`src/rtl/mem_bus_arbiter_if.sv`:
```
// Signal bundle between the IF/MEM pipeline stages, the shared bus port and the arbiter.
// The master modport is the arbiter's view; the slave modport is the pipeline/bus environment's view.
interface mem_bus_arbiter_if #(
    parameter int unsigned ADDR_W = 32,
    parameter int unsigned DATA_W = 32
);
    logic              if_req;
    logic [ADDR_W-1:0] if_addr;
    logic [DATA_W-1:0] if_rdata;
    logic              if_done;
    logic              if_stallreq;

    logic              mem_req;
    logic              mem_we;
    logic [3:0]        mem_sel;
    logic [ADDR_W-1:0] mem_addr;
    logic [DATA_W-1:0] mem_wdata;
    logic [DATA_W-1:0] mem_rdata;
    logic              mem_done;
    logic              mem_stallreq;

    logic              bus_req;
    logic              bus_we;
    logic [3:0]        bus_sel;
    logic [ADDR_W-1:0] bus_addr;
    logic [DATA_W-1:0] bus_wdata;
    logic [DATA_W-1:0] bus_rdata;
    logic              bus_ack;
    logic              bus_err;

    modport master (
        input  if_req, if_addr, mem_req, mem_we, mem_sel, mem_addr, mem_wdata,
        input  bus_rdata, bus_ack,
        output if_rdata, if_done, if_stallreq, mem_rdata, mem_done, mem_stallreq,
        output bus_req, bus_we, bus_sel, bus_addr, bus_wdata, bus_err
    );

    modport slave (
        output if_req, if_addr, mem_req, mem_we, mem_sel, mem_addr, mem_wdata,
        output bus_rdata, bus_ack,
        input  if_rdata, if_done, if_stallreq, mem_rdata, mem_done, mem_stallreq,
        input  bus_req, bus_we, bus_sel, bus_addr, bus_wdata, bus_err
    );
endinterface

```
`src/rtl/mem_bus_arbiter.sv`:
```
// Arbitrates one synchronous bus port between instruction fetch and load/store,
// with round-robin on contention, a bounded ack wait and per-stage stall requests.
module mem_bus_arbiter #(
    parameter int unsigned ADDR_W   = 32,
    parameter int unsigned DATA_W   = 32,
    parameter int unsigned MAX_WAIT = 15
) (
    input  logic                clk,
    input  logic                rst,
    mem_bus_arbiter_if.master   bus
);

    localparam int unsigned    CNT_W   = 8;
    localparam logic [CNT_W-1:0] LAST_WAIT = CNT_W'(MAX_WAIT - 1);

    typedef enum logic [1:0] {
        S_IDLE    = 2'd0,
        S_IF_BUS  = 2'd1,
        S_MEM_BUS = 2'd2,
        S_DONE    = 2'd3
    } state_e;

    state_e            r_state,     w_state;
    logic [CNT_W-1:0]  r_cnt,       w_cnt;
    logic              r_last_mem,  w_last_mem;
    logic              r_bus_req,   w_bus_req;
    logic              r_bus_we,    w_bus_we;
    logic [3:0]        r_bus_sel,   w_bus_sel;
    logic [ADDR_W-1:0] r_bus_addr,  w_bus_addr;
    logic [DATA_W-1:0] r_bus_wdata, w_bus_wdata;
    logic [DATA_W-1:0] r_if_rdata,  w_if_rdata;
    logic [DATA_W-1:0] r_mem_rdata, w_mem_rdata;
    logic              r_if_done,   w_if_done;
    logic              r_mem_done,  w_mem_done;
    logic              r_bus_err,   w_bus_err;
    logic              w_grant_mem;

    // MEM wins a tie unless it won last time, so fetch cannot starve.
    assign w_grant_mem = bus.mem_req & (~bus.if_req | ~r_last_mem);

    always_comb begin
        w_state     = r_state;
        w_cnt       = r_cnt;
        w_last_mem  = r_last_mem;
        w_bus_req   = r_bus_req;
        w_bus_we    = r_bus_we;
        w_bus_sel   = r_bus_sel;
        w_bus_addr  = r_bus_addr;
        w_bus_wdata = r_bus_wdata;
        w_if_rdata  = r_if_rdata;
        w_mem_rdata = r_mem_rdata;
        w_if_done   = 1'b0;
        w_mem_done  = 1'b0;
        w_bus_err   = 1'b0;

        case (r_state)
            S_IDLE: begin
                if (bus.mem_req | bus.if_req) begin
                    w_bus_req  = 1'b1;
                    w_cnt      = '0;
                    w_last_mem = w_grant_mem;
                    if (w_grant_mem) begin
                        w_state     = S_MEM_BUS;
                        w_bus_we    = bus.mem_we;
                        w_bus_sel   = bus.mem_sel;
                        w_bus_addr  = bus.mem_addr;
                        w_bus_wdata = bus.mem_wdata;
                    end else begin
                        w_state     = S_IF_BUS;
                        w_bus_we    = 1'b0;
                        w_bus_sel   = 4'hF;
                        w_bus_addr  = bus.if_addr;
                        w_bus_wdata = '0;
                    end
                end
            end
            S_IF_BUS, S_MEM_BUS: begin
                // An ack on the final wait cycle takes priority over the timeout.
                if (bus.bus_ack) begin
                    w_bus_req = 1'b0;
                    w_state   = S_DONE;
                    if (r_state == S_MEM_BUS) begin
                        w_mem_rdata = bus.bus_rdata;
                        w_mem_done  = 1'b1;
                    end else begin
                        w_if_rdata  = bus.bus_rdata;
                        w_if_done   = 1'b1;
                    end
                end else if (r_cnt == LAST_WAIT) begin
                    w_bus_req = 1'b0;
                    w_bus_err = 1'b1;
                    w_state   = S_DONE;
                    if (r_state == S_MEM_BUS) begin
                        w_mem_rdata = '0;
                        w_mem_done  = 1'b1;
                    end else begin
                        w_if_rdata  = '0;
                        w_if_done   = 1'b1;
                    end
                end else begin
                    w_cnt = r_cnt + CNT_W'(1);
                end
            end
            S_DONE: begin
                w_cnt   = '0;
                w_state = S_IDLE;
            end
            default: w_state = S_IDLE;
        endcase
    end

    always_ff @(posedge clk or negedge rst) begin
        if (!rst) begin
            r_state     <= S_IDLE;
            r_cnt       <= '0;
            r_last_mem  <= 1'b0;
            r_bus_req   <= 1'b0;
            r_bus_we    <= 1'b0;
            r_bus_sel   <= '0;
            r_bus_addr  <= '0;
            r_bus_wdata <= '0;
            r_if_rdata  <= '0;
            r_mem_rdata <= '0;
            r_if_done   <= 1'b0;
            r_mem_done  <= 1'b0;
            r_bus_err   <= 1'b0;
        end else begin
            r_state     <= w_state;
            r_cnt       <= w_cnt;
            r_last_mem  <= w_last_mem;
            r_bus_req   <= w_bus_req;
            r_bus_we    <= w_bus_we;
            r_bus_sel   <= w_bus_sel;
            r_bus_addr  <= w_bus_addr;
            r_bus_wdata <= w_bus_wdata;
            r_if_rdata  <= w_if_rdata;
            r_mem_rdata <= w_mem_rdata;
            r_if_done   <= w_if_done;
            r_mem_done  <= w_mem_done;
            r_bus_err   <= w_bus_err;
        end
    end

    // Stall drops in the done cycle so the stage advances on the following edge.
    assign bus.if_stallreq  = bus.if_req  & ~r_if_done;
    assign bus.mem_stallreq = bus.mem_req & ~r_mem_done;

    assign bus.bus_req   = r_bus_req;
    assign bus.bus_we    = r_bus_we;
    assign bus.bus_sel   = r_bus_sel;
    assign bus.bus_addr  = r_bus_addr;
    assign bus.bus_wdata = r_bus_wdata;
    assign bus.bus_err   = r_bus_err;
    assign bus.if_rdata  = r_if_rdata;
    assign bus.if_done   = r_if_done;
    assign bus.mem_rdata = r_mem_rdata;
    assign bus.mem_done  = r_mem_done;

endmodule

```
`src/flat_wrapper.sv`:
```
// flat-port wrapper written by rule: the top's interface ports become plain ports
module mem_bus_arbiter_flat 
#(
    parameter int unsigned ADDR_W   = 32,
    parameter int unsigned DATA_W   = 32,
    parameter int unsigned MAX_WAIT = 15
)
  (clk, rst, bus_if_req, bus_if_addr, bus_mem_req, bus_mem_we, bus_mem_sel, bus_mem_addr, bus_mem_wdata, bus_bus_rdata, bus_bus_ack, bus_if_rdata, bus_if_done, bus_if_stallreq, bus_mem_rdata, bus_mem_done, bus_mem_stallreq, bus_bus_req, bus_bus_we, bus_bus_sel, bus_bus_addr, bus_bus_wdata, bus_bus_err);
  mem_bus_arbiter_if #(.ADDR_W(ADDR_W), .DATA_W(DATA_W)) bus_i ();
  input  logic clk;
  input  logic rst;
  input wire logic [$bits(bus_i.if_req)-1:0] bus_if_req;
  input wire logic [$bits(bus_i.if_addr)-1:0] bus_if_addr;
  input wire logic [$bits(bus_i.mem_req)-1:0] bus_mem_req;
  input wire logic [$bits(bus_i.mem_we)-1:0] bus_mem_we;
  input wire logic [$bits(bus_i.mem_sel)-1:0] bus_mem_sel;
  input wire logic [$bits(bus_i.mem_addr)-1:0] bus_mem_addr;
  input wire logic [$bits(bus_i.mem_wdata)-1:0] bus_mem_wdata;
  input wire logic [$bits(bus_i.bus_rdata)-1:0] bus_bus_rdata;
  input wire logic [$bits(bus_i.bus_ack)-1:0] bus_bus_ack;
  output wire logic [$bits(bus_i.if_rdata)-1:0] bus_if_rdata;
  output wire logic [$bits(bus_i.if_done)-1:0] bus_if_done;
  output wire logic [$bits(bus_i.if_stallreq)-1:0] bus_if_stallreq;
  output wire logic [$bits(bus_i.mem_rdata)-1:0] bus_mem_rdata;
  output wire logic [$bits(bus_i.mem_done)-1:0] bus_mem_done;
  output wire logic [$bits(bus_i.mem_stallreq)-1:0] bus_mem_stallreq;
  output wire logic [$bits(bus_i.bus_req)-1:0] bus_bus_req;
  output wire logic [$bits(bus_i.bus_we)-1:0] bus_bus_we;
  output wire logic [$bits(bus_i.bus_sel)-1:0] bus_bus_sel;
  output wire logic [$bits(bus_i.bus_addr)-1:0] bus_bus_addr;
  output wire logic [$bits(bus_i.bus_wdata)-1:0] bus_bus_wdata;
  output wire logic [$bits(bus_i.bus_err)-1:0] bus_bus_err;
  assign bus_i.if_req = bus_if_req;
  assign bus_i.if_addr = bus_if_addr;
  assign bus_i.mem_req = bus_mem_req;
  assign bus_i.mem_we = bus_mem_we;
  assign bus_i.mem_sel = bus_mem_sel;
  assign bus_i.mem_addr = bus_mem_addr;
  assign bus_i.mem_wdata = bus_mem_wdata;
  assign bus_i.bus_rdata = bus_bus_rdata;
  assign bus_i.bus_ack = bus_bus_ack;
  assign bus_if_rdata = bus_i.if_rdata;
  assign bus_if_done = bus_i.if_done;
  assign bus_if_stallreq = bus_i.if_stallreq;
  assign bus_mem_rdata = bus_i.mem_rdata;
  assign bus_mem_done = bus_i.mem_done;
  assign bus_mem_stallreq = bus_i.mem_stallreq;
  assign bus_bus_req = bus_i.bus_req;
  assign bus_bus_we = bus_i.bus_we;
  assign bus_bus_sel = bus_i.bus_sel;
  assign bus_bus_addr = bus_i.bus_addr;
  assign bus_bus_wdata = bus_i.bus_wdata;
  assign bus_bus_err = bus_i.bus_err;
  mem_bus_arbiter #(.ADDR_W(ADDR_W), .DATA_W(DATA_W), .MAX_WAIT(MAX_WAIT)) u_core (.clk(clk), .rst(rst), .bus(bus_i));
endmodule
```
`config.mk`:
```
export PLATFORM = asap7
export DESIGN_NAME = mem_bus_arbiter_flat
export DESIGN_NICKNAME = d
export VERILOG_FILES = /design/src/rtl/mem_bus_arbiter_if.sv /design/src/rtl/mem_bus_arbiter.sv /design/src/flat_wrapper.sv
export SDC_FILE = /design/constraint.sdc
export NUM_CORES = 1
export LEC_CHECK = 0
export BUFFER_PORTS_ARGS = -buffer_cell BUFx2_ASAP7_75t_R
export CAP_MARGIN = 20
export CELL_PAD_IN_SITES_DETAIL_PLACEMENT = 0
export CELL_PAD_IN_SITES_GLOBAL_PLACEMENT = 1
export CORE_ASPECT_RATIO = 2
export CORE_MARGIN = 0.75
export CORE_UTILIZATION = 35
export CORNER = TC
export CTS_CLUSTER_DIAMETER = 50
export CTS_CLUSTER_SIZE = 30
export DETAILED_ROUTE_END_ITERATION = 10
export GPL_ROUTABILITY_DRIVEN = 0
export PLACE_DENSITY_LB_ADDON = 0.1
export SLEW_MARGIN = 20
export SYNTH_ARGS = -nofsm -noshare
export SYNTH_HDL_FRONTEND = slang
export SYNTH_SLANG_ARGS = --single-unit
```
`constraint.sdc`:
```
# times in ps, capacitances in fF
create_clock -name clk -period 260 [get_ports clk]
set_input_delay 78 -clock clk [delete_from_list [all_inputs] [get_ports clk]]
set_output_delay 78 -clock clk [all_outputs]
set_load 2 [all_outputs]
```
`asap7_excerpts/config.mk`:
```
# From asap7/config.mk (excerpt)
# A value set with ?= is a default, which the design's own settings replace.
export DONT_USE_CELLS          = *x1p*_ASAP7* *xp*_ASAP7*
export DONT_USE_CELLS          += SDF* ICG*
export PLACE_DENSITY ?= 0.60
export MIN_ROUTING_LAYER       ?= M2
export MIN_CLK_ROUTING_LAYER   ?= M4
export MAX_ROUTING_LAYER       ?= M7
```
`asap7_excerpts/tech.lef`:
```
# From asap7/lef/asap7_tech_1x_201209.lef (excerpt)
LAYER M1
  TYPE ROUTING ;
  DIRECTION VERTICAL ;
  PITCH 0.036 ;
  WIDTH 0.018 ;
END M1
LAYER M2
  TYPE ROUTING ;
  DIRECTION HORIZONTAL ;
  WIDTH 0.018 ;
  PITCH 0.045 0.036 ;
END M2
LAYER M3
  TYPE ROUTING ;
  DIRECTION VERTICAL ;
  PITCH 0.036 ;
  WIDTH 0.018 ;
END M3
LAYER M4
  TYPE ROUTING ;
  DIRECTION HORIZONTAL ;
  PITCH 0.048 ;
  WIDTH 0.024 ;
END M4
LAYER M5
  TYPE ROUTING ;
  DIRECTION VERTICAL ;
  PITCH 0.048 ;
  WIDTH 0.024 ;
END M5
LAYER M6
  TYPE ROUTING ;
  DIRECTION HORIZONTAL ;
  PITCH 0.064 ;
  WIDTH 0.032 ;
END M6
LAYER M7
  TYPE ROUTING ;
  DIRECTION VERTICAL ;
  PITCH 0.064 ;
  WIDTH 0.032 ;
  TYPE ROUTING ;
  DIRECTION VERTICAL ;
END M7
# From asap7/lef/asap7sc7p5t_28_R_1x_220121a.lef (excerpt)
SITE asap7sc7p5t
  CLASS CORE ;
  SIZE 0.054 BY 0.270 ;
END asap7sc7p5t
```
`asap7_excerpts/setRC.tcl`:
```
# From asap7/setRC.tcl (excerpt)
# Resistance in kohm and capacitance in fF, per um of wire. Final timing uses extracted values instead.
set_layer_rc -layer M2 -resistance 4.62311E-02 -capacitance 1.84542E-01
set_layer_rc -layer M3 -resistance 3.63251E-02 -capacitance 1.53955E-01
set_layer_rc -layer M4 -resistance 2.03083E-02 -capacitance 1.89434E-01
set_layer_rc -layer M5 -resistance 1.93005E-02 -capacitance 1.71593E-01
set_layer_rc -layer M6 -resistance 1.18619E-02 -capacitance 1.76146E-01
set_layer_rc -layer M7 -resistance 1.25311E-02 -capacitance 1.47030E-01
set_wire_rc -signal -resistance 3.23151E-02 -capacitance 1.73323E-01
set_wire_rc -clock -resistance 5.13971E-02 -capacitance 1.44549E-01
```
`asap7_excerpts/cells.lib`:
```
/* Excerpt of the cell library that the flow read, with its values unchanged. Cells: for some kinds
   of gate, the type with the most instances after synthesis (run 1). It also covers part of the
   worst setup path after synthesis (run 1). Some of that path's arcs have their delay table, with
   only the index points near the path's slews and loads. Where several tables fit an arc's edges,
   the slowest sets its delay; tables that set no delay on this path are left out. Units and nominal
   conditions, the same in each file, are given once. Everything else is left out. */
/* asap7/lib/NLDM/asap7sc7p5t_AO_RVT_TT_nldm_211120.lib.gz */
library (asap7sc7p5t_AO_RVT_TT_nldm_211120) {
  delay_model : table_lookup;
  capacitive_load_unit (1,ff);
  leakage_power_unit : "1pW";
  time_unit : "1ps";
  voltage_unit : "1V";
  nom_temperature : 25;
  nom_voltage : 0.7;
  operating_conditions (PVT_0P7V_25C) {
    process : 1;
    temperature : 25;
    voltage : 0.7;
  }
  cell (AO32x1_ASAP7_75t_R) {
    area : 0.11664;
    leakage_power () {
      value : 118.948;
    }
    pin (Y) {
      direction : output;
      function : "(A1 * A2 * A3) + (B1 * B2)";
    }
    pin (A1) {
      direction : input;
      capacitance : 0.502399;
    }
    pin (A2) {
      direction : input;
      capacitance : 0.416872;
    }
    pin (A3) {
      direction : input;
      capacitance : 0.465327;
    }
    pin (B1) {
      direction : input;
      capacitance : 0.443051;
    }
    pin (B2) {
      direction : input;
      capacitance : 0.401133;
    }
  }
}
/* asap7/lib/NLDM/asap7sc7p5t_INVBUF_RVT_TT_nldm_220122.lib.gz */
library (asap7sc7p5t_INVBUF_RVT_TT_nldm_211120) {
  cell (BUFx2_ASAP7_75t_R) {
    area : 0.0729;
    leakage_power () {
      value : 136.426;
    }
    pin (Y) {
      direction : output;
      function : "A";
    }
    pin (A) {
      direction : input;
      capacitance : 0.534279;
    }
  }
  cell (INVx1_ASAP7_75t_R) {
    area : 0.04374;
    leakage_power () {
      value : 51.1588;
    }
    pin (Y) {
      direction : output;
      function : "!A";
    }
    pin (A) {
      direction : input;
      capacitance : 0.619928;
    }
  }
}
/* asap7/lib/NLDM/asap7sc7p5t_OA_RVT_TT_nldm_211120.lib.gz */
library (asap7sc7p5t_OA_RVT_TT_nldm_211120) {
  lu_table_template (delay_template_7x7_x1) {
    variable_1 : input_net_transition;
    variable_2 : total_output_net_capacitance;
  }
  cell (OA21x2_ASAP7_75t_R) {
    area : 0.10206;
    pin (Y) {
      direction : output;
      function : "(A1 * B) + (A2 * B)";
      timing () {
        related_pin : "B";
        timing_sense : positive_unate;
        timing_type : combinational;
        when : "(A1 * !A2)";
        cell_rise (delay_template_7x7_x1) {
          index_1 ("5, 10, 20, 40");
          index_2 ("1.44, 2.88");
          values ( \
            "21.7928, 25.4705", \
            "22.9436, 26.6196", \
            "25.2324, 28.9025", \
            "29.2952, 33.0099" \
          );
        }
      }
    }
    pin (A1) {
      direction : input;
      capacitance : 0.554684;
    }
    pin (A2) {
      direction : input;
      capacitance : 0.584891;
    }
    pin (B) {
      direction : input;
      capacitance : 0.572654;
    }
  }
  cell (OAI21x1_ASAP7_75t_R) {
    area : 0.11664;
    pin (Y) {
      direction : output;
      function : "(!A1 * !A2) + (!B)";
      timing () {
        related_pin : "A2";
        timing_sense : negative_unate;
        timing_type : combinational;
        cell_rise (delay_template_7x7_x1) {
          index_1 ("10, 20");
          index_2 ("0.72, 1.44, 2.88");
          values ( \
            "11.6909, 14.5349, 20.1832", \
            "14.1583, 17.2087, 22.8561" \
          );
        }
      }
    }
    pin (A1) {
      direction : input;
      capacitance : 1.1124;
    }
    pin (A2) {
      direction : input;
      capacitance : 0.952497;
    }
    pin (B) {
      direction : input;
      capacitance : 1.25069;
    }
  }
}
/* asap7/lib/NLDM/asap7sc7p5t_SEQ_RVT_TT_nldm_220123.lib */
library (asap7sc7p5t_SEQ_RVT_TT_nldm_220123) {
  lu_table_template (delay_template_7x7) {
    variable_1 : input_net_transition;
    variable_2 : total_output_net_capacitance;
  }
  cell (DFFASRHQNx1_ASAP7_75t_R) {
    area : 0.37908;
    leakage_power () {
      value : 288.555;
    }
    pin (QN) {
      direction : output;
      function : "IQN";
      timing () {
        related_pin : "CLK";
        timing_sense : non_unate;
        timing_type : rising_edge;
        cell_fall (delay_template_7x7) {
          index_1 ("5, 10");
          index_2 ("2.88, 5.76");
          values ( \
            "67.2161, 80.6453", \
            "68.9454, 82.3745" \
          );
        }
      }
    }
    pin (CLK) {
      direction : input;
      capacitance : 0.462899;
    }
    pin (D) {
      direction : input;
      capacitance : 0.561679;
    }
    pin (RESETN) {
      direction : input;
      capacitance : 0.73979;
    }
    pin (SETN) {
      direction : input;
      capacitance : 1.07945;
    }
    ff (IQN,IQNN) {
      clear : "!SETN";
      clocked_on : "CLK";
      next_state : "!D";
      preset : "!RESETN";
    }
  }
}
/* asap7/lib/NLDM/asap7sc7p5t_SIMPLE_RVT_TT_nldm_211120.lib.gz */
library (asap7sc7p5t_SIMPLE_RVT_TT_nldm_211120) {
  lu_table_template (delay_template_7x7_x1) {
    variable_1 : input_net_transition;
    variable_2 : total_output_net_capacitance;
  }
  cell (AND2x2_ASAP7_75t_R) {
    area : 0.08748;
    leakage_power () {
      value : 149.786;
    }
    pin (Y) {
      direction : output;
      function : "(A * B)";
    }
    pin (A) {
      direction : input;
      capacitance : 0.483326;
    }
    pin (B) {
      direction : input;
      capacitance : 0.526322;
    }
  }
  cell (OR3x1_ASAP7_75t_R) {
    area : 0.08748;
    pin (Y) {
      direction : output;
      function : "(A) + (B) + (C)";
      timing () {
        related_pin : "C";
        timing_sense : positive_unate;
        timing_type : combinational;
        cell_fall (delay_template_7x7_x1) {
          index_1 ("10, 20, 40");
          index_2 ("0.72, 1.44, 2.88");
          values ( \
            "29.074, 32.6708, 38.621", \
            "31.1625, 34.7543, 40.6799", \
            "34.8504, 38.4776, 44.4442" \
          );
        }
      }
    }
    pin (A) {
      direction : input;
      capacitance : 0.591509;
    }
    pin (B) {
      direction : input;
      capacitance : 0.553062;
    }
    pin (C) {
      direction : input;
      capacitance : 0.553348;
    }
  }
  cell (OR3x2_ASAP7_75t_R) {
    area : 0.10206;
    pin (Y) {
      direction : output;
      function : "(A) + (B) + (C)";
      timing () {
        related_pin : "B";
        timing_sense : positive_unate;
        timing_type : combinational;
        cell_fall (delay_template_7x7_x1) {
          index_1 ("40, 80, 160");
          index_2 ("2.88, 5.76");
          values ( \
            "46.7935, 53.415", \
            "55.0868, 61.9103", \
            "67.4338, 74.4996" \
          );
        }
      }
      timing () {
        related_pin : "C";
        timing_sense : positive_unate;
        timing_type : combinational;
        cell_fall (delay_template_7x7_x1) {
          index_1 ("20, 40");
          index_2 ("2.88, 5.76, 11.52");
          values ( \
            "42.3487, 48.9779, 60.0371", \
            "46.2295, 52.843, 63.8436" \
          );
        }
      }
    }
    pin (A) {
      direction : input;
      capacitance : 0.59146;
    }
    pin (B) {
      direction : input;
      capacitance : 0.551112;
    }
    pin (C) {
      direction : input;
      capacitance : 0.58047;
    }
  }
}
```
=== Cells and area after synthesis (run 1), for the excerpt's cell types ===
{| class="wikitable"
|+ Cells by type
! cell !! number !! area of all instances (sq um)
|-
| INVx1 || 154 || 6.736
|-
| DFFASRHQNx1 || 148 || 56.104
|-
| AO32x1 || 97 || 11.314
|-
| AND2x2 || 71 || 6.211
|-
| BUFx2 || 43 || 3.135
|-
| OA21x2 || 42 || 4.287
|-
| OR3x1 || 36 || 3.149
|-
| OAI21x1 || 6 || 0.700
|-
| OR3x2 || 2 || 0.204
|-
| other types (17) || 38 || 4.039
|-
| all cells || 637 || 95.878
|}

=== Worst setup path after synthesis (run 1), arc by arc ===
Ideal clock, no wire load.

* Path kind: reg2reg
* Launch clock arrival: 0.0 ps

{| class="wikitable"
|+ Arc by arc
! cell !! pins !! transitions !! input transition (ps) !! fanout !! output load (fF) !! cell delay (ps) !! arrival at the output (ps)
|-
| DFFASRHQNx1 || CLK -> QN || rise -> fall || 0.0 || 6 || 4.50 || 73.0 || 73.0
|-
| OR3x2 || B -> Y || fall -> fall || 48.4 || 5 || 3.32 || 49.6 || 122.6
|-
| OR3x2 || C -> Y || fall -> fall || 21.5 || 5 || 3.75 || 44.6 || 167.2
|-
| OR3x1 || C -> Y || fall -> fall || 22.9 || 2 || 1.52 || 35.6 || 202.8
|-
| OAI21x1 || A2 -> Y || fall -> rise || 18.2 || 1 || 0.57 || 13.1 || 215.9
|-
| OA21x2 || B -> Y || rise -> rise || 18.6 || 1 || 0.56 || 22.7 || 238.6
|}

* Arrival time: 238.6 ps
* Data required time: 241.2 ps
* Slack: 2.6 ps

==> flow_summary.toml, run 1 <==
[status]
status = "finished with violations"
violations = "setup timing"

[route]
drt-initial-drc-count = 163
ant_nets = 0
totalWireLength_um = 2660
firstDrtPassIters = 4
viasPerCell = 6.23
vias = 7945
drc_errors = 0
post_drt_wl_per_cell_um = 2.09

[timing]
clock_skew_ps = 6.83
holdWs_ps = 10.9
finalSetupViolCount = 2
period_minus_slack_ps = 266
tightest_slew_ps = 122
setup_slack_ps = -5.72
finalHoldViolCount = 0
post-route-period-util_pct = 102
rsz0062_at_grt = "yes"
max_slew_margin_pct = 62.0
fmax_ghz = 3.76
maxSlewViolCount = 0

[grt]
grt_util_m3_pct = 20.6
grt_pass1_vias = 7451
busiest_layer = "M3"
grtUsageTotal_pct = 9.98
grt_max_degree = 43
grt_pass1_wl_um = 4060
use_m2_pct = 19.4
gr-usage-m4_pct = 5.89
gr-total-overflow = 0

[worst_setup_path]
rrSetupSlack_ps = 12
crit_path_start_kind = "register"
criticalPathCategory = "register to output pin"
timing.rr.end = "u_core.r_cnt[6]"
arrival_ps = 188
max_stage_delay_ps = 64
crit_family = "flip-flops"
reg2reg_depth = 6
cp_max_fo = 2
reg2reg_from = "u_core.r_state[0]"
crit_slowest_cell = "DFFASRHQNx1"
crit_chain = "AND2x2 > BUFx6f"
startpoint = "u_core.bus.if_done"
crit_required_ps = 182
cp-end-kind = "output pin"
crit_buf_inv = 1

[hold_path]
holdCritPathClass = "input pin to async pin"

[synthesis]
ys_ff_latch = 148
synth-compound-area-share_pct = 19.4
synth_comb_area_leader = "compound AO/OA/AOI/OAI gates"
synth_warnings = 1
syn_area_um2 = 95.9
ys_seq_area_share_pct = 58.5
synthDistinctLibCells = 26
synth_fa_ha_area_share_pct = 0
avgSynthCellArea_um2 = 0.151
synthXorXnorAreaFrac_pct = 0
synth_cells = 637
synth-simple-area-share_pct = 11.5

[power_and_ir_drop]
p_per_area_nw_per_um2 = 25600
max-vdd-ir-drop_uv = 6680
power_uw = 3530
p_leak_uw = 0.0965

[final_layout]
instances_no_fill = 1275
n_fill_cell = 1554
seq_area_um2 = 56.1
multiInputGateArea_um2 = 29.7
drive_above_1_share_pct = 44.2
nets = 1230
syn_to_final_growth_pct = 43.9
final_area_um2 = 138
num_antenna_cells = 0

[cts]
worstSkewPairLatency_ps = 79
cts_buffers = 17
ctsLongestPathBuffers = 2
clock_sinks = 148
postCtsHoldBufs = 0
root_buffer = "BUFx8"
htreeDepth = 4
cts_tree = "done"
cts.reportedPaths.clkPinSlew_ps = 12

[die]
die_h_um = 24.9
start_util_pct = 35.4
placementRows = 86
core_um2 = 271
fp.dieW_um = 13.2
dieArea_um2 = 329
io_pins = 277

[place]
portBuffers = 276
pre_cts_ws_ps = -0.502
place_inst = 1235
hpwl_um = 1980
post_dp_cell_area_um2 = 130

[flow_run]
drv_cap = 0
-- worst max-delay path by stage --
stage,endpoint,slack [ps],depth (start not counted)
finish,bus_if_stallreq,-6,2
global route,bus_if_stallreq,-13,2
CTS,bus_if_stallreq,-7,2
detailed placement,u_core.bus.bus_addr[15],-0.5,6
global placement,u_core.bus.bus_addr[15],-2,6
floorplan,u_core.r_cnt[7],3,5
-- where the power goes --
group / internal [uW] / total, uW / switching, uW
Combinational: 757 / 1560 / 808
Clock: 522 / 816 / 294
Sequential: 1060 / 1150 / 93.0
-- cells in the final DEF (no fill, tap or decap), drive strengths merged, types with 2 or more instances in the layout --
cell,n
OA211,2
OA21,42
AO22,2
AO32,97
OR3,38
AOI22,4
TIEHI,148
BUF,358
AND2,71
NOR2,6
INV,160
OAI21,6
AO21,8
NAND2,5
DFFASRHQN,148
AND4,3
-- routing by layer --
layer / share of wire, % / wire length, um
M5: 4.0 / 106
M3: 49 / 1320
M4: 12 / 318
M2: 35 / 922
M7: 0 / 0
M6: 0 / 0
-- logic make-up after synthesis --
| logic type | count (synthesis) |
|---|---|
| and+or+nand+nor | 125 |
| DFF | 148 |
| other | 1 |
| buffers and inverters | 199 |
| AOI/OAI and AO/OA | 164 |
-- cell type report --
class | instances | share of cell area [%]
clock buffers | 24 | 4.63
clock inverters | 6 | 0.381
inverters | 154 | 4.89
multi-input cells | 289 | 21.5
flip-flops and latches | 148 | 40.7
well taps | 172 | 3.64
tie cells | 148 | 4.69
repair buffers | 334 | 19.6
-- what timing repair did --
item	in CTS	in global routing
setup buffers	2	8
endpoints found under the setup margin	6	81
endpoints found under the hold margin	0	0
pin swaps	2	1
resized for setup	4	30
-- flip-flops by register name (all words and copies together), names as in the netlist, 2 cells and up --
name,count
u_core.bus.mem_rdata,32
u_core.bus.bus_addr,32
u_core.bus.bus_wdata,32
u_core.r_state,2
u_core.bus.if_rdata,32
u_core.bus.bus_sel,4
u_core.r_cnt,8
-- Yosys cell counts --
cell | instances | share of area [%]
AND4x1 | 2 | 0.21
BUFx2 | 43 | 3.3
OA21x2 | 42 | 4.5
DFFASRHQNx1 | 148 | 59
AOI21x1 | 1 | 0.12
AO22x1 | 1 | 0.14
BUFx3 | 1 | 0.091
AO21x1 | 8 | 0.73
AND4x2 | 1 | 0.12
TIEHIx1 | 1 | 0.046
OR4x1 | 1 | 0.11
NOR2x1 | 6 | 0.55
AOI22x1 | 4 | 0.61
AO22x2 | 1 | 0.15
AO221x1 | 1 | 0.15
AND2x2 | 71 | 6.5
AND3x1 | 1 | 0.091
INVx1 | 154 | 7.0
OA211x2 | 2 | 0.24
OR3x1 | 36 | 3.3
BUFx6f | 1 | 0.15
OAI21x1 | 6 | 0.73
OR3x2 | 2 | 0.21
AO32x1 | 97 | 12
AO211x2 | 1 | 0.24
NAND2x1 | 5 | 0.46
-- per-stage QoR --
step	setup TNS (ps)	utilization (%)
final	-6.80	50.9
after detailed placement	-0.601	47.8
after global routing	-35.4	50.9
after global placement	-3.57	47.8
after CTS	-10.2	50.5
after floorplan	0	-
(Power assumes the default switching activity.)
==> inputs of run 2 (changes only) <==
Settings changed: CORE_UTILIZATION 35 to 34, PLACE_DENSITY from default to 0.78, PLACE_DENSITY_LB_ADDON 0.1 to default.
==> run 2 against run 1 <==
The flow still finishes with violations (setup timing). Cell count up 0.24%. Non-clock buffer count down 1. Critical path depth unchanged. Maximum frequency down 0.78%. Clock power up 2%. Flip-flop and latch count unchanged. Global-route usage down 0.56 points. Critical endpoint unchanged. Largest cell class unchanged.
==> flow_summary.toml, run 2 (synthesis results as in run 1) <==
[die]
core_um2 = 278
die_h_um = 25.2
fp.dieW_um = 13.4
dieArea_um2 = 338
io_pins = 277
placementRows = 87
start_util_pct = 34.5

[power_and_ir_drop]
pwr-share-seq_pct = 32.5
p_int_uw = 2300
combPwrFrac_pct = 43.9
p_leak_uw = 0.0964
max-vdd-ir-drop_uv = 5680
switching_share_pct = 34.9
pwr-share-clk_pct = 23.6
p_per_area_nw_per_um2 = 25400
switching_power_uw = 1230
power_uw = 3530

[timing]
tightest_slew_ps = 95.6
max_slew_margin_pct = 70.1
finalHoldViolCount = 0
clock_skew_ps = 6.74
holdWs_ps = 8.62
setup_slack_ps = -7.79
period_minus_slack_ps = 268
maxSlewViolCount = 0
rsz0062_at_grt = "yes"
post-route-period-util_pct = 103
fmax_ghz = 3.73
finalSetupViolCount = 2

[route]
firstDrtPassIters = 4
post_drt_wl_per_cell_um = 2.03
drt-initial-drc-count = 108
viasPerCell = 6.10
ant_nets = 0
totalWireLength_um = 2590
vias = 7800
drc_errors = 0

[cts]
worstSkewPairLatency_ps = 79
ctsLongestPathBuffers = 2
clock_sinks = 148
postCtsHoldBufs = 0
cts.reportedPaths.clkPinSlew_ps = 14
htreeDepth = 4
cts_tree = "done"
cts_buffers = 17
root_buffer = "BUFx8"

[flow_run]
drv_cap = 0

[final_layout]
multiInputGateArea_um2 = 29.7
layout_common_cells = "256 x BUFx2, 154 x INVx1, 148 x DFFASRHQNx1, 148 x TIEHIx1, 97 x AO32x1"
drive_above_1_share_pct = 44.2
seq_area_um2 = 56.1
nets = 1229
syn_to_final_growth_pct = 44.9
final_area_um2 = 139
final_common_cell = "BUFx2"
num_antenna_cells = 0
n_fill_cell = 1449

[status]
status = "finished with violations"
violations = "setup timing"

[worst_setup_path]
cp_max_fo = 2
reg2reg_from = "u_core.r_cnt[1]"
cp-end-kind = "output pin"
reg2reg_depth = 6
arrival_ps = 190
crit_path_start_kind = "register"
crit_required_ps = 182
timing.rr.end = "u_core.r_cnt[7]"
criticalPathCategory = "register to output pin"
rrSetupSlack_ps = 2

[grt]
grtUsageTotal_pct = 9.42
grt_max_degree = 63
grt_pass1_vias = 7582
grt_pass1_wl_um = 3960
gr-total-overflow = 0

[place]
portBuffers = 276
hpwl_um = 1940
post_dp_cell_area_um2 = 129

[hold_path]
holdCritPathClass = "input pin to async pin"
## run 2: cell count changes in the layout (fill, tap and decap cells not counted), moves of 2 or more
cell	delta
BUFx3	-10
BUFx2	+7
BUFx8	-3
CKINVDCx5p33	+3
CKINVDCx6p67	+2
INVx4	-2
INVx6	+2
## run 2: critical path: stages (launching register included)
cell and delay (ps):
DFFASRHQNx1 66, AND2x2 29, BUFx6f 17
## run 2: repair_timing
action                     4_1_cts  5_1_grt
setup buffers                    7        2
gates cloned                     0        1
setup endpoints to repair       10       57
gates resized for setup          7       18
pin swaps                        2        6
## run 2: area by class of cell
type	count	share of cell area (%)
tap	174	3.65
clock buffer	19	4.11
timing repair buffer	333	19.2
sequential	148	40.4
multi-input combinational	289	21.4
inverter	154	4.85
clock inverter	13	1.74
tie	148	4.66
## run 2: metrics by stage
step / util, % / setup WS (ps) / std cells / setup TNS (ps)
after floorplan: - / 2.58 / 784 / 0
after global routing: 50.0 / -15.2 / 1278 / -49.0
after detailed placement: 46.6 / -1.95 / 1236 / -10.3
after CTS: 49.8 / -11.9 / 1275 / -20.3
after global placement: 46.6 / 0.907 / 1236 / 0
final: 50.0 / -7.79 / 1278 / -9.92
## run 2: per-layer routing
metal	vias up	global-route usage, %	routed length, um
M2	4156	18.5	832
M6	0	0	0
M5	0	4.37	157
M4	142	4.34	310
M3	604	19.1	1290
M7	-	0	0
M1	2898	-	-
## run 2: power groups by stage
stage          logic (uW)  registers [uW]  clock network [uW]
4_1_cts              1540            1150                 847
3_3_place_gp         1500            1160                   0
2_1_floorplan         971            1160                   0
6_report             1550            1150                 835
5_1_grt              1630            1160                 870
3_5_place_dp         1500            1170                   0
## run 2: worst max-delay path by stage
| stage | start | endpoint | slack, ps | depth (start not counted) |
|---|---|---|---|---|
| floorplan | u_core.r_cnt[1] | u_core.r_cnt[7] | 3 | 5 |
| global placement | bus_if_req | u_core.bus.bus_addr[28] | 0.9 | 6 |
| detailed placement | bus_if_req | u_core.bus.bus_addr[22] | -2 | 7 |
| CTS | u_core.bus.if_done | bus_if_stallreq | -12 | 2 |
| global route | u_core.bus.if_done | bus_if_stallreq | -15 | 2 |
| finish | u_core.bus.if_done | bus_if_stallreq | -8 | 2 |
